File: src/rtl/seg7_pkg.sv
`default_nettype none
// ============================================================================
//  Module      : seg7_pkg
//  Description : Shared constants and types for the 7-segment scan decoder:
//                digit segment codes, special nibbles and FSM state encoding.
//  Revision    : 1.0 - initial release
// ============================================================================
package seg7_pkg;

   // Active-high segment patterns {g,f,e,d,c,b,a}; index = decimal digit
   localparam logic [9:0][6:0] SEG_CODES = {
      7'h6F,   // 9
      7'h7F,   // 8
      7'h07,   // 7
      7'h7D,   // 6
      7'h6D,   // 5
      7'h66,   // 4
      7'h4F,   // 3
      7'h5B,   // 2
      7'h06,   // 1
      7'h3F    // 0
   };

   localparam logic [6:0] SEG_BLANK    = 7'h00;
   localparam logic [3:0] BLANK_NIBBLE = 4'hF;
   localparam logic [3:0] ERR_NIBBLE   = 4'hE;
   localparam int         NUM_DIGITS   = 4;

   typedef enum logic [1:0] {
      ST_SETTLE  = 2'd0,
      ST_HOLD    = 2'd1,
      ST_PUBLISH = 2'd2
   } state_t;

endpackage
`default_nettype wire

File: src/rtl/seg7_decode.sv
`default_nettype none
// ============================================================================
//  Module      : seg7_decode
//  Description : Combinational active-high segment pattern to BCD nibble
//                decoder. All-off decodes to the blank nibble; anything that
//                is not a digit or blank decodes to the error nibble.
//  Revision    : 1.0 - initial release
// ============================================================================
module seg7_decode
   import seg7_pkg::*;
(
   input  logic [6:0] i_seg,
   output logic [3:0] o_nibble,
   output logic       o_err
);

   // Table lookup against the shared digit codes; error is the fallthrough
   always_comb begin
      o_nibble = ERR_NIBBLE;
      o_err    = 1'b1;
      if (i_seg == SEG_BLANK) begin
         o_nibble = BLANK_NIBBLE;
         o_err    = 1'b0;
      end
      for (int d = 0; d < 10; d++) begin
         if (i_seg == SEG_CODES[d]) begin
            o_nibble = 4'(d);
            o_err    = 1'b0;
         end
      end
   end

endmodule
`default_nettype wire

File: src/rtl/seg7_scan_decoder.sv
`default_nettype none
// ============================================================================
//  Module      : seg7_scan_decoder
//  Description : Snoops a multiplexed 4-digit 7-segment display bus, debounces
//                each digit dwell, decodes it and publishes complete frames as
//                packed BCD with sign and error flags.
//  Revision    : 1.0 - initial release
// ============================================================================
module seg7_scan_decoder
   import seg7_pkg::*;
#(
   parameter bit          SEG_ACTIVE_LOW = 1'b1,
   parameter bit          SEL_ACTIVE_LOW = 1'b1,
   parameter int unsigned STABLE_CYCLES  = 4
)(
   input  logic        clk,
   input  logic        rst,
   input  logic [6:0]  i_segments,
   input  logic [3:0]  i_display_select,
   input  logic        i_sign,
   output logic [15:0] o_value_bcd,
   output logic        o_value_sign,
   output logic        o_frame_valid,
   output logic        o_digit_error
);

   localparam logic [7:0] c_STABLE = 8'(STABLE_CYCLES);

   // Normalised (active-high) view of the display bus
   logic [6:0]            w_seg_ah;
   logic [3:0]            w_sel_ah;
   logic [11:0]           w_sample;
   logic                  w_same;
   logic [7:0]            w_cnt_nxt;
   logic                  w_accept;
   logic                  w_onehot;
   logic [3:0]            w_dec_nib;
   logic                  w_dec_err;
   logic [NUM_DIGITS-1:0] w_seen_nxt;

   logic [11:0]                 r_sample;
   logic [7:0]                  r_cnt;
   state_t                      r_state;
   logic [NUM_DIGITS-1:0]       r_seen;
   logic [NUM_DIGITS-1:0]       r_err;
   logic [NUM_DIGITS-1:0][3:0]  r_slots;
   logic                        r_sign;
   logic [15:0]                 r_value_bcd;
   logic                        r_value_sign;
   logic                        r_frame_valid;
   logic                        r_digit_error;

   assign w_seg_ah   = SEG_ACTIVE_LOW ? ~i_segments       : i_segments;
   assign w_sel_ah   = SEL_ACTIVE_LOW ? ~i_display_select : i_display_select;
   assign w_sample   = {w_seg_ah, w_sel_ah, i_sign};
   assign w_same     = (w_sample == r_sample);
   assign w_onehot   = $onehot(w_sel_ah);
   assign w_seen_nxt = r_seen | w_sel_ah;

   // Accept fires on the cycle the count reaches its target, so only once
   // per dwell: the FSM leaves SETTLE on that same edge
   assign w_accept   = (r_state == ST_SETTLE) && (w_cnt_nxt == c_STABLE);

   // Next stability count: restart on change, otherwise saturating increment
   always_comb begin
      w_cnt_nxt = 8'd1;
      if (w_same) begin
         w_cnt_nxt = (r_cnt >= c_STABLE) ? c_STABLE : r_cnt + 8'd1;
      end
   end

   seg7_decode u_decode (
      .i_seg    (w_seg_ah),
      .o_nibble (w_dec_nib),
      .o_err    (w_dec_err)
   );

   // Sample register and stability counter, running in every FSM state
   always_ff @(posedge clk or posedge rst) begin
      if (rst) begin
         r_sample <= '0;
         r_cnt    <= '0;
      end else begin
         r_sample <= w_sample;
         r_cnt    <= w_cnt_nxt;
      end
   end

   // Frame assembly FSM with registered frame outputs
   always_ff @(posedge clk or posedge rst) begin
      if (rst) begin
         r_state       <= ST_SETTLE;
         r_seen        <= '0;
         r_err         <= '0;
         r_slots       <= '0;
         r_sign        <= 1'b0;
         r_value_bcd   <= '0;
         r_value_sign  <= 1'b0;
         r_frame_valid <= 1'b0;
         r_digit_error <= 1'b0;
      end else begin
         r_frame_valid <= 1'b0;
         case (r_state)
            ST_SETTLE: begin
               if (w_accept) begin
                  r_state <= ST_HOLD;
                  // Zero or multiple selects are ghosting/blanking: drop them
                  if (w_onehot) begin
                     for (int k = 0; k < NUM_DIGITS; k++) begin
                        if (w_sel_ah[k]) begin
                           r_slots[k] <= w_dec_nib;
                           r_err[k]   <= w_dec_err;
                        end
                     end
                     r_seen <= w_seen_nxt;
                     r_sign <= i_sign;
                     if (&w_seen_nxt) begin
                        r_state <= ST_PUBLISH;
                     end
                  end
               end
            end
            ST_HOLD: begin
               if (!w_same) begin
                  r_state <= ST_SETTLE;
               end
            end
            ST_PUBLISH: begin
               r_value_bcd   <= r_slots;
               r_value_sign  <= r_sign;
               r_digit_error <= |r_err;
               r_frame_valid <= 1'b1;
               r_seen        <= '0;
               r_err         <= '0;
               r_state       <= w_same ? ST_HOLD : ST_SETTLE;
            end
            default: begin
               r_state <= ST_SETTLE;
            end
         endcase
      end
   end

   assign o_value_bcd   = r_value_bcd;
   assign o_value_sign  = r_value_sign;
   assign o_frame_valid = r_frame_valid;
   assign o_digit_error = r_digit_error;

endmodule
`default_nettype wire

File: config.mk
export PLATFORM = asap7
export DESIGN_NAME = seg7_scan_decoder
export DESIGN_NICKNAME = d
export VERILOG_FILES = /design/src/rtl/seg7_pkg.sv /design/src/rtl/seg7_decode.sv /design/src/rtl/seg7_scan_decoder.sv
export SDC_FILE = /design/constraint.sdc
export NUM_CORES = 1
export LEC_CHECK = 0
export ABC_AREA = 1
export ABC_CLOCK_PERIOD_IN_PS = 310
export CORE_MARGIN = 3
export CORE_UTILIZATION = 63
export CORNER = TC
export CTS_CLUSTER_SIZE = 14
export DETAILED_ROUTE_END_ITERATION = 7
export DONT_BUFFER_PORTS = 1
export HOLD_SLACK_MARGIN = 12.0
export MAX_ROUTING_LAYER = M5
export PLACE_DENSITY = 0.81
export REMOVE_ABC_BUFFERS = 1
export SLEW_MARGIN = 20
export SYNTH_ARGS = -nofsm -noshare
export SYNTH_HDL_FRONTEND = slang
export SYNTH_HIERARCHICAL = 1
export SYNTH_MINIMUM_KEEP_SIZE = 0
export SYNTH_SLANG_ARGS = --single-unit
File: constraint.sdc
# times in ps, capacitances in fF
create_clock -name clk -period 310 [get_ports clk]
set_clock_uncertainty 5 [all_clocks]
set_input_delay 31 -clock clk [delete_from_list [all_inputs] [get_ports clk]]
set_output_delay 31 -clock clk [all_outputs]
set_load 1 [all_outputs]
==> impl_results.md, run 1 <==
* CP endpoint: r_slots[11]$_DFFE_PP0P_
* DRT iter0 DRCs at 54
* Post-CTS setup buffers at 0
* CTS Sinks at 61
* Cells taking the most area after synthesis: DFFASRHQNx1 45%, OAI21x1 8.6%, NOR2x1 6.8%
* Port buffer count at 0
* Clock Pin Slew Worst Setup and Hold Paths at 34 ps
* Cell Pwr Density at 6225 mW/mm²
* Complex-gate fraction of the synthesized area at 0.1607
* WP data required at 349 ps
* Initial Util at 0.6619
* Mapped Cells at 355
* Drc violations at 0
* DP Area at 55.36 µm²
* Mapped Area at 51.26 µm²
* Clk pwr share at 0.442
* Post-synth top area share at 0.4511
* Synth-to-Final Area Change at 18.80%
* Pins over their slew limit at 0
* H-tree levels at 3
* CP Launch Point: r_sample[9]$_DFF_PP0_
* Hold crit path type: input pin to flip-flop
* Register Area at 23.12 µm²
* Die Height at 15.02 µm
* Sequential-to-total area share from yosys stat at 0.4511
* Synth warn at 33
* Comb pwr share at 0.172
* XOR/XNOR Fraction of Synth Area at 0.06940
* Die Area at 225.6 µm²
* Worst Path Arrival at 338 ps
* FF-to-FF Start: r_sample[9]$_DFF_PP0_
* Area leader, netlist: DFFASRHQNx1
* Total negative slack at 0 ps
* Fmax at 3.348 GHz
* Design Area, Final at 60.90 µm²
* Flop pwr share at 0.386
* All-layer global routing usage at 0.06900
* Clock Latency Late Sink at 64 ps
* Worst VDD drop at 2.033 mV
* Post-synthesis adder-cell area fraction at 0
* CTS tree: done
* # nets final at 487
* Die W at 15.02 µm
* Simple-gate share of the synthesized area at 0.2341
* Antenna-violating nets left at 0
* Multi-input logic area at 23.79 µm²
* Syn Area/Cell at 0.1444 µm²
* Reg2reg path depth at 9
* First-pass GRT wire length at 1554 µm
* Grt total ovfl at 0
* FILL cells at 361
* Int Power at 0.2495 mW
* Layout cell share with drive strength beyond 1 at 0.2824
* Crit path max fanout at 16
* P_sw at 0.1296 mW
* Reg2reg end: r_slots[11]$_DFFE_PP0P_
* Final wirelength at 952 µm
* Minimum clock period at 298.7 ps
* Unique cell type count in the Yosys netlist at 35
* CTS max path bufs at 2
* Routability cong. at 0.5786
* Status: completed
* Diode count at 0
* Worst setup EP type: flip-flop
* Max-cap violations at 0
* Final hold violation count at 0
* Crit Path Class: flip-flop to flip-flop
* Root buf cell: BUFx2
* Core Box Area at 77.45 µm²
* Slew margin rel. at 0.5480
* # rows at 32
* Via density at 5.893
* CTS Buf Count at 9
* Switching share of power at 0.3419
* Largest net degree at the start of global routing at 42
* Leak Pwr at 44.03 nW
* IO Count at 33
* Flop-to-flop setup slack at 11 ps
* Worst slew pin tran at 144.6 ps
* Register bit total from synthesis at 61
* Vias in the first global route at 3141
* Hpwl dp at 656.5 µm
* Final Setup Violations at 0
* Fin crit share at 0.9636
* Largest family of logic cells by synthesized area: simple AND/OR/NAND/NOR gates
* RSZ-0062 raised after global routing: no
* DR pass1 iterations at 3
* DR WL/cell at 1.756 µm
* CP startpoint kind: flip-flop
* Via count at 3194
## sequential cells by signal, summed over array words and instances, names as in the netlist
name / cells
r_seen: 4
r_cnt: 3
o_frame_valid: 1
r_err: 4
o_value_sign: 1
r_slots: 16
r_sample: 12
o_digit_error: 1
r_sign: 1
o_value_bcd: 16
r_state: 2
## how the worst min path moves through the flow
stage	endpoint	cells past startpoint	from	slack (ps)
2_1_floorplan	r_sample[0]$_DFF_PP0_	0	i_sign	16
3_3_place_gp	r_sample[0]$_DFF_PP0_	0	i_sign	16
3_5_place_dp	r_sample[0]$_DFF_PP0_	0	i_sign	16
4_1_cts	r_sample[10]$_DFF_PP0_	4	i_segments[5]	12
5_1_grt	r_cnt[2]$_DFF_PP0_	5	i_segments[2]	13
6_report	r_cnt[2]$_DFF_PP0_	5	i_segments[2]	15
## power groups by stage
stage / Sequential [mW] / Combinational, mW / Clock, mW
detailed placement: 0.151 / 0.0504 / 0
global placement: 0.151 / 0.0498 / 0
global route: 0.146 / 0.0687 / 0.176
CTS: 0.146 / 0.0633 / 0.167
floorplan: 0.151 / 0.0464 / 0
finish: 0.146 / 0.0653 / 0.168
## cell type report
| class | count | share of cell area |
|---|---|---|
| timing repair buffer | 56 | 0.07278 |
| sequential | 61 | 0.3797 |
| inverter | 73 | 0.05554 |
| tie | 61 | 0.04381 |
| clock inverter | 3 | 0.004788 |
| tap | 64 | 0.03064 |
| multi-input combinational | 211 | 0.3907 |
| clock buffer | 13 | 0.02203 |
## layer usage
metal | part of all wire | vias to the layer above | wire, µm | global-route usage
M3 | 0.52 | 159 | 493 | 0.1113
M4 | 0.093 | 30 | 89 | 0.01793
M7 | 0 | - | 0 | -
M5 | 0.043 | 0 | 41 | 0.01874
M2 | 0.34 | 1751 | 327 | 0.1091
M1 | - | 1254 | - | -
M6 | 0 | 0 | 0 | -
## placed cells by master, fill, tap and decap left out, types with 2 or more instances in the layout
cell,n
INVx1,67
BUFx2,62
DFFASRHQNx1,61
TIEHIx1,61
NOR2x1,40
OAI21x1,38
NAND2x1,28
AO21x1,23
AND2x2,11
XOR2x2,11
XNOR2x2,9
NAND2x2,9
AOI21x1,8
NAND3x1,7
NOR2x2,7
OA21x2,4
INVx4,3
INVx2,3
BUFx10,3
AND2x4,2
INVx6,2
AND3x1,2
BUFx6f,2
AND3x2,2
## through the flow
stage	worst slack, ps	utilization	cells	hold slack, ps	power (mW)
global route	3.980	0.7863	542	13.27	0.3909
CTS	17.28	0.7801	537	12.14	0.3766
global placement	25.14	0.7148	474	16.15	0.2010
detailed placement	19.48	0.7148	474	16.13	0.2017
floorplan	-27.93	-	406	15.62	0.1977
finish	11.27	0.7863	542	15.36	0.3791
## critical path: stages (launching register included)
cell and delay (ps):
DFFASRHQNx1 74, XNOR2x2 44, NAND2x1 14, NOR2x1 16, NAND2x2 20, NOR3x2 20, NAND2x2 27, BUFx12f 29
OAI21x1 14, OAI21x1 9
## Yosys cell counts
library cell / instances
NAND3x2: 1
TIEHIx1: 1
AOI22x1: 1
NOR3x2: 1
OAI21x1: 38
BUFx6f: 2
NOR2x1: 40
XOR2x1: 1
AND2x2: 11
NAND3x1: 7
OA21x2: 4
AND2x4: 2
INVx4: 1
INVx1: 68
NAND2x1: 28
BUFx4f: 3
XNOR2x1: 1
INVx3: 1
AO22x1: 1
INVx6: 1
NOR2x2: 7
AND3x2: 2
AO21x1: 23
OR4x1: 1
AND3x1: 2
XNOR2x2: 9
AOI211x1: 1
DFFASRHQNx1: 61
AOI21x1: 8
OR5x1: 1
INVx2: 2
NAND2x2: 9
XOR2x2: 11
BUFx2: 4
NOR3x1: 1
## cells by family (layout without fill, tap and decap cells)
kind of cell	after synthesis	count (layout)
compound gates	76	76
xor+xnor	22	22
buf+inv	82	145
flops	61	61
other cells	1	61
simple gates	113	113
## timing repair
action	4_1_cts	5_1_grt
hold buffers	47	5
endpoints found under the setup margin	0	1
hold endpoints to repair	72	10
gates resized for setup	0	1
Note: power is estimated with default switching activity, not from simulation.
==> run 2, diff against run 1 <==
--- a/config.mk
+++ b/config.mk
@@ -17,6 +17,7 @@
 export MAX_ROUTING_LAYER = M5
 export PLACE_DENSITY = 0.81
 export REMOVE_ABC_BUFFERS = 1
+export SKIP_CTS_REPAIR_TIMING = 1
 export SLEW_MARGIN = 20
 export SYNTH_ARGS = -nofsm -noshare
 export SYNTH_HDL_FRONTEND = slang
==> constraint.sdc (replaced) <==
# times in ps, capacitances in fF
create_clock -name clk -period 310 [get_ports clk]
set_clock_uncertainty 5 [all_clocks]
set_input_delay 31 -clock clk [delete_from_list [all_inputs] [get_ports clk]]
set_output_delay 31 -clock clk [all_outputs]
set_load 10 [all_outputs]
==> run 2 against run 1 <==
Compared with the run above: sequential power barely moved; sequential share of layout area rose by 0.073 points; cell count did not move; via count rose by 1.4%; die area did not move; critical path depth did not move; cell area fell by 0.19%; clock power barely moved; critical endpoint unchanged; largest power group unchanged.
==> impl_results.md, run 2 (synthesis gave the netlist of run 1 again) <==
* Core Util, Final at 0.7848
* Worst VDD drop at 2.045 mV
* Final Setup Violations at 0
* Switching share of power at 0.3432
* Antenna-violating nets left at 0
* Port buffer count at 0
* Int Power at 0.2495 mW
* Diode count at 0
* Synth-to-Final Area Change at 18.57%
* DP Area at 55.36 µm²
* # rows at 32
* Die Height at 15.02 µm
* Most frequent cells in the layout: 67 x INVx1, 62 x BUFx2, 61 x DFFASRHQNx1, 61 x TIEHIx1, 40 x NOR2x1
* Largest net degree at the start of global routing at 42
* Layout cell share with drive strength beyond 1 at 0.2824
* Max-cap violations at 0
* Crit Path Class: flip-flop to flip-flop
* Routability cong. at 0.5786
* Critical path cell sequence: XNOR2x2, NAND2x1, NOR2x1, NAND2x2, NOR3x2, NAND2x2, BUFx6f, OAI21x1, OAI21x1
* Via density at 5.976
* CP startpoint kind: flip-flop
* RSZ-0062 raised after global routing: no
* Place WS at 19.48 ps
* Worst slew pin tran at 146.8 ps
* FILL cells at 363
* WP data required at 348 ps
* Clock Pin Slew Worst Setup and Hold Paths at 35 ps
* Cell Pwr Density at 6250 mW/mm²
* Flop pwr share at 0.385
* DR WL/cell at 1.758 µm
* CP Launch Point: r_sample[3]$_DFF_PP0_
* DRT iter0 DRCs at 62
* Hpwl dp at 656.5 µm
* Initial Util at 0.6619
* Die Area at 225.6 µm²
* # nets final at 487
* Die W at 15.02 µm
* CP endpoint: r_slots[11]$_DFFE_PP0P_
* Worst Path Arrival at 339 ps
* Minimum clock period at 301.1 ps
* M4 routed WL at 98 µm
* Flop-to-flop setup slack at 9 ps
* Reg2reg path depth at 9
* Crit-path slowest cell: DFFASRHQNx1
* Worst setup EP type: flip-flop
* CTS tree: done
* Grt total ovfl at 0
* M2 WL at 310 µm
* Tot Pwr at 0.3799 mW
* Vias in the first global route at 2826
* H-tree levels at 3
* M3 wire len at 494 µm
* FF-to-FF Start: r_sample[3]$_DFF_PP0_
* IO Count at 33
* Hold crit path type: input pin to flip-flop
* Root buf cell: BUFx2
* P_sw at 0.1304 mW
* Pins over their slew limit at 0
* Final hold violation count at 0
* Design Area, Final at 60.78 µm²
* Via count at 3239
* CTS max path bufs at 2
* Crit path max fanout at 16
* Drc violations at 0
* Commonest non-fill, non-tap cell in the layout: INVx1
* CP max stage delay at 71 ps
* Slew margin rel. at 0.5413
* Fin crit share at 0.9711
* CTS Sinks at 61
* Clk pwr share at 0.443
* CTS Buf Count at 9
* Comb pwr share at 0.172
* Worst setup margin at 8.945 ps
* Clock Latency Late Sink at 65 ps
* Core Box Area at 77.45 µm²
* Leak Pwr at 43.61 nW
* Reg2reg end: r_slots[11]$_DFFE_PP0P_
* All-layer global routing usage at 0.06108
* First-pass GRT wire length at 1381 µm
* Fmax at 3.322 GHz
* Final wirelength at 953 µm
* DR pass1 iterations at 4
* Status: completed
## run 2: changes by cell type in the layout (fill, tap and decap cells not counted)
cell     change
BUFx12f      -1
BUFx6f       +1
## run 2: power by group through the flow
stage / registers (mW) / logic [mW] / clock network [mW]
after global placement: 0.151 / 0.0498 / 0
after global routing: 0.146 / 0.0687 / 0.176
after detailed placement: 0.151 / 0.0504 / 0
final: 0.146 / 0.0652 / 0.168
after floorplan: 0.151 / 0.0464 / 0
after CTS: 0.146 / 0.0505 / 0.167
## run 2: how the worst min path moves through the flow
stage                        startpoint                     to  cells after the start
CTS                              i_sign  r_sample[0]$_DFF_PP0_                      0
global placement                 i_sign  r_sample[0]$_DFF_PP0_                      0
finish                    i_segments[2]     r_cnt[2]$_DFF_PP0_                      5
global route        i_display_select[2]  r_sample[3]$_DFF_PP0_                      4
floorplan                        i_sign  r_sample[0]$_DFF_PP0_                      0
detailed placement               i_sign  r_sample[0]$_DFF_PP0_                      0
## run 2: final cells by class
cell class / instances / area, µm² / area share
multi-input combinational: 211 / 23.79 / 0.3915
sequential: 61 / 23.12 / 0.3804
timing repair buffer: 56 / 4.316 / 0.07100
inverter: 73 / 3.383 / 0.05565
tie: 61 / 2.668 / 0.04390
tap: 64 / 1.866 / 0.03070
clock buffer: 13 / 1.341 / 0.02207
clock inverter: 3 / 0.2916 / 0.004797
## run 2: per-stage QoR
stage,hold slack [ps],setup TNS (ps),std cells
2_1_floorplan,15.62,-130.5,406
3_3_place_gp,16.15,0,474
3_5_place_dp,16.13,0,474
4_1_cts,-60.60,0,490
5_1_grt,12.46,0,542
6_report,15.60,0,542
## run 2: critical path: cells and delay by family, from the launching register on
family          cells  cell delay [ps]
simple gates        5               97
flops               1               71
xor+xnor            1               42
buf+inv             1               33
compound gates      2               25
## run 2: metal layers
layer | vias to the layer above | share of wire | track usage
M4 | 35 | 0.10 | 0.01983
M3 | 208 | 0.52 | 0.09161
M5 | 0 | 0.052 | 0.02224
M6 | 0 | 0 | -
M1 | 1255 | - | -
M2 | 1741 | 0.33 | 0.09616
M7 | - | 0 | -
==> run 3, diff against run 2 <==
--- a/config.mk
+++ b/config.mk
@@ -8,14 +8,14 @@
 export ABC_AREA = 1
 export ABC_CLOCK_PERIOD_IN_PS = 310
 export CORE_MARGIN = 3
-export CORE_UTILIZATION = 63
+export CORE_UTILIZATION = 60
 export CORNER = TC
 export CTS_CLUSTER_SIZE = 14
 export DETAILED_ROUTE_END_ITERATION = 7
 export DONT_BUFFER_PORTS = 1
 export HOLD_SLACK_MARGIN = 12.0
 export MAX_ROUTING_LAYER = M5
-export PLACE_DENSITY = 0.81
+export PLACE_DENSITY = 0.78
 export REMOVE_ABC_BUFFERS = 1
 export SKIP_CTS_REPAIR_TIMING = 1
 export SLEW_MARGIN = 20
==> run 3 against run 2 <==
Compared with the run above: count of clock-buffer cells in the layout is the same; critical endpoint unchanged; critical path type unchanged; worst setup slack gained 12 ps; cell area is 0.29% lower; hold slack better by 1.8 ps; clock power decreased by 2%; non-clock buffer count down 2; die area increased by 3.0%; largest power group unchanged; maximum frequency grew 4.3%; largest cell class unchanged.
==> impl_results.md, run 3 (synthesis gave the netlist of run 1 again) <==
* Initial Util at 0.6267
* Root buf cell: BUFx2
* CTS Sinks at 61
* H-tree levels at 3
* CTS max path bufs at 2
* Minimum clock period at 288.6 ps
* Total negative slack at 0 ps
* Final hold violation count at 0
* Core Box Area at 81.79 µm²
* Synth-to-Final Area Change at 18.23%
* Fin crit share at 0.9310
* Switching share of power at 0.3283
* WP data required at 346 ps
* Die W at 15.24 µm
* DR pass1 iterations at 2
* # rows at 33
* DRT iter0 DRCs at 70
* Drc violations at 0
* Antenna-violating nets left at 0
* Clk pwr share at 0.438
* CP top delay family: simple AND/OR/NAND/NOR gates
* Slew margin rel. at 0.5921
* CTS Buf Count at 9
* DR WL/cell at 1.728 µm
* Crit Path Class: flip-flop to flip-flop
* Int Power at 0.2513 mW
* Largest net degree at the start of global routing at 33
* Commonest non-fill, non-tap cell in the layout: INVx1
* Via density at 5.847
* Clock Latency Late Sink at 61 ps
* Die Area at 232.3 µm²
* Fmax at 3.465 GHz
* Flop pwr share at 0.391
* Cell Pwr Density at 6174 mW/mm²
* Critical path cell sequence: XNOR2x2, NAND2x1, NOR2x1, NAND2x2, NOR3x2, NAND2x2, BUFx6f, OAI21x1, OAI21x1
* Diode count at 0
* Crit-path slowest cell: DFFASRHQNx1
* Grt total ovfl at 0
* Clock Pin Slew Worst Setup and Hold Paths at 33 ps
* M3 wire len at 487 µm
* Comb pwr share at 0.172
* Most frequent cells in the layout: 67 x INVx1, 61 x DFFASRHQNx1, 61 x TIEHIx1
* CP startpoint kind: flip-flop
* Worst setup margin at 21.38 ps
* CP max stage delay at 70 ps
* First-pass GRT wire length at 1388 µm
* RSZ-0062 raised after global routing: no
* Worst setup EP type: flip-flop
* CTS tree: done
* Max-cap violations at 0
* Routability cong. at 0.5867
* Worst hold margin at 17.39 ps
* Final wirelength at 935 µm
* Vias in the first global route at 2893
* Worst slew pin tran at 130.5 ps
* Cell Count Post-Placement at 478
* Leak Pwr at 43.47 nW
* Hold crit path type: input pin to flip-flop
* Via count at 3163
* Status: completed
* Port buffer count at 0
* Final Setup Violations at 0
* Buf/Inv on CP at 1
* Finished Layout Cells at 541
* Layout cell share with drive strength beyond 1 at 0.2779
* Pins over their slew limit at 0
* IO Count at 33
* Place WS at 24.00 ps
* Crit path max fanout at 12
* M4 routed WL at 80 µm
* Worst Path Arrival at 324 ps
* Worst VDD drop at 1.936 mV
* All-layer global routing usage at 0.06041
* Die Height at 15.24 µm
* P_sw at 0.1228 mW
* # nets final at 485
* M2 WL at 322 µm
* Hpwl dp at 654.7 µm
## run 3: tightest hold or removal path: stages
cell	delay [ps]
BUFx2	16
BUFx2	30
OAI21x1	19
OAI21x1	7
## run 3: path summary, 6_finish.rpt
kind,from,to,slack (ps),cells past startpoint
min in group asynchronous,rst,o_value_bcd[9]$_DFFE_PP0P_,23,5
max,r_sample[9]$_DFF_PP0_,r_slots[11]$_DFFE_PP0P_,21,9
min reg2reg,r_seen[0]$_DFFE_PP0P_,r_seen[0]$_DFFE_PP0P_,52,1
max reg2reg,r_sample[9]$_DFF_PP0_,r_slots[11]$_DFFE_PP0P_,21,9
min,i_display_select[0],r_slots[3]$_DFFE_PP0P_,17,4
max in group asynchronous,rst,o_value_bcd[10]$_DFFE_PP0P_,218,5
## run 3: metrics by stage
stage / total power [mW] / cell area [µm²] / utilization
detailed placement: 0.2018 / 55.54 / 0.6790
global placement: 0.2010 / 55.54 / 0.6790
CTS: 0.3615 / 57.11 / 0.6982
floorplan: 0.1977 / 52.95 / -
global route: 0.3862 / 60.61 / 0.7410
finish: 0.3742 / 60.61 / 0.7410
## run 3: cell type report
cell class / instances / area (µm²)
Sequential cell: 61 / 23.12
Timing Repair Buffer: 54 / 4.141
Clock buffer: 13 / 1.414
Tap cell: 66 / 1.925
Clock inverter: 2 / 0.1604
Fill cell: 411 / 21.18
Tie cell: 61 / 2.668
Multi-Input combinational cell: 211 / 23.79
Inverter: 73 / 3.383
## run 3: metal layers
layer | global-route usage | up-vias | share of wire
M1 | - | 1249 | -
M2 | 0.09529 | 1735 | 0.34
M3 | 0.09356 | 150 | 0.52
M4 | 0.01533 | 29 | 0.086
M5 | 0.02198 | 0 | 0.047
M6 | - | 0 | 0
M7 | - | - | 0
## run 3: power by group through the flow
stage | Sequential (mW) | Combinational [mW] | Clock [mW]
CTS | 0.146 | 0.0506 | 0.165
global route | 0.146 | 0.0677 | 0.172
detailed placement | 0.151 | 0.0506 | 0
finish | 0.146 | 0.0642 | 0.164
floorplan | 0.151 | 0.0464 | 0
global placement | 0.151 | 0.0499 | 0
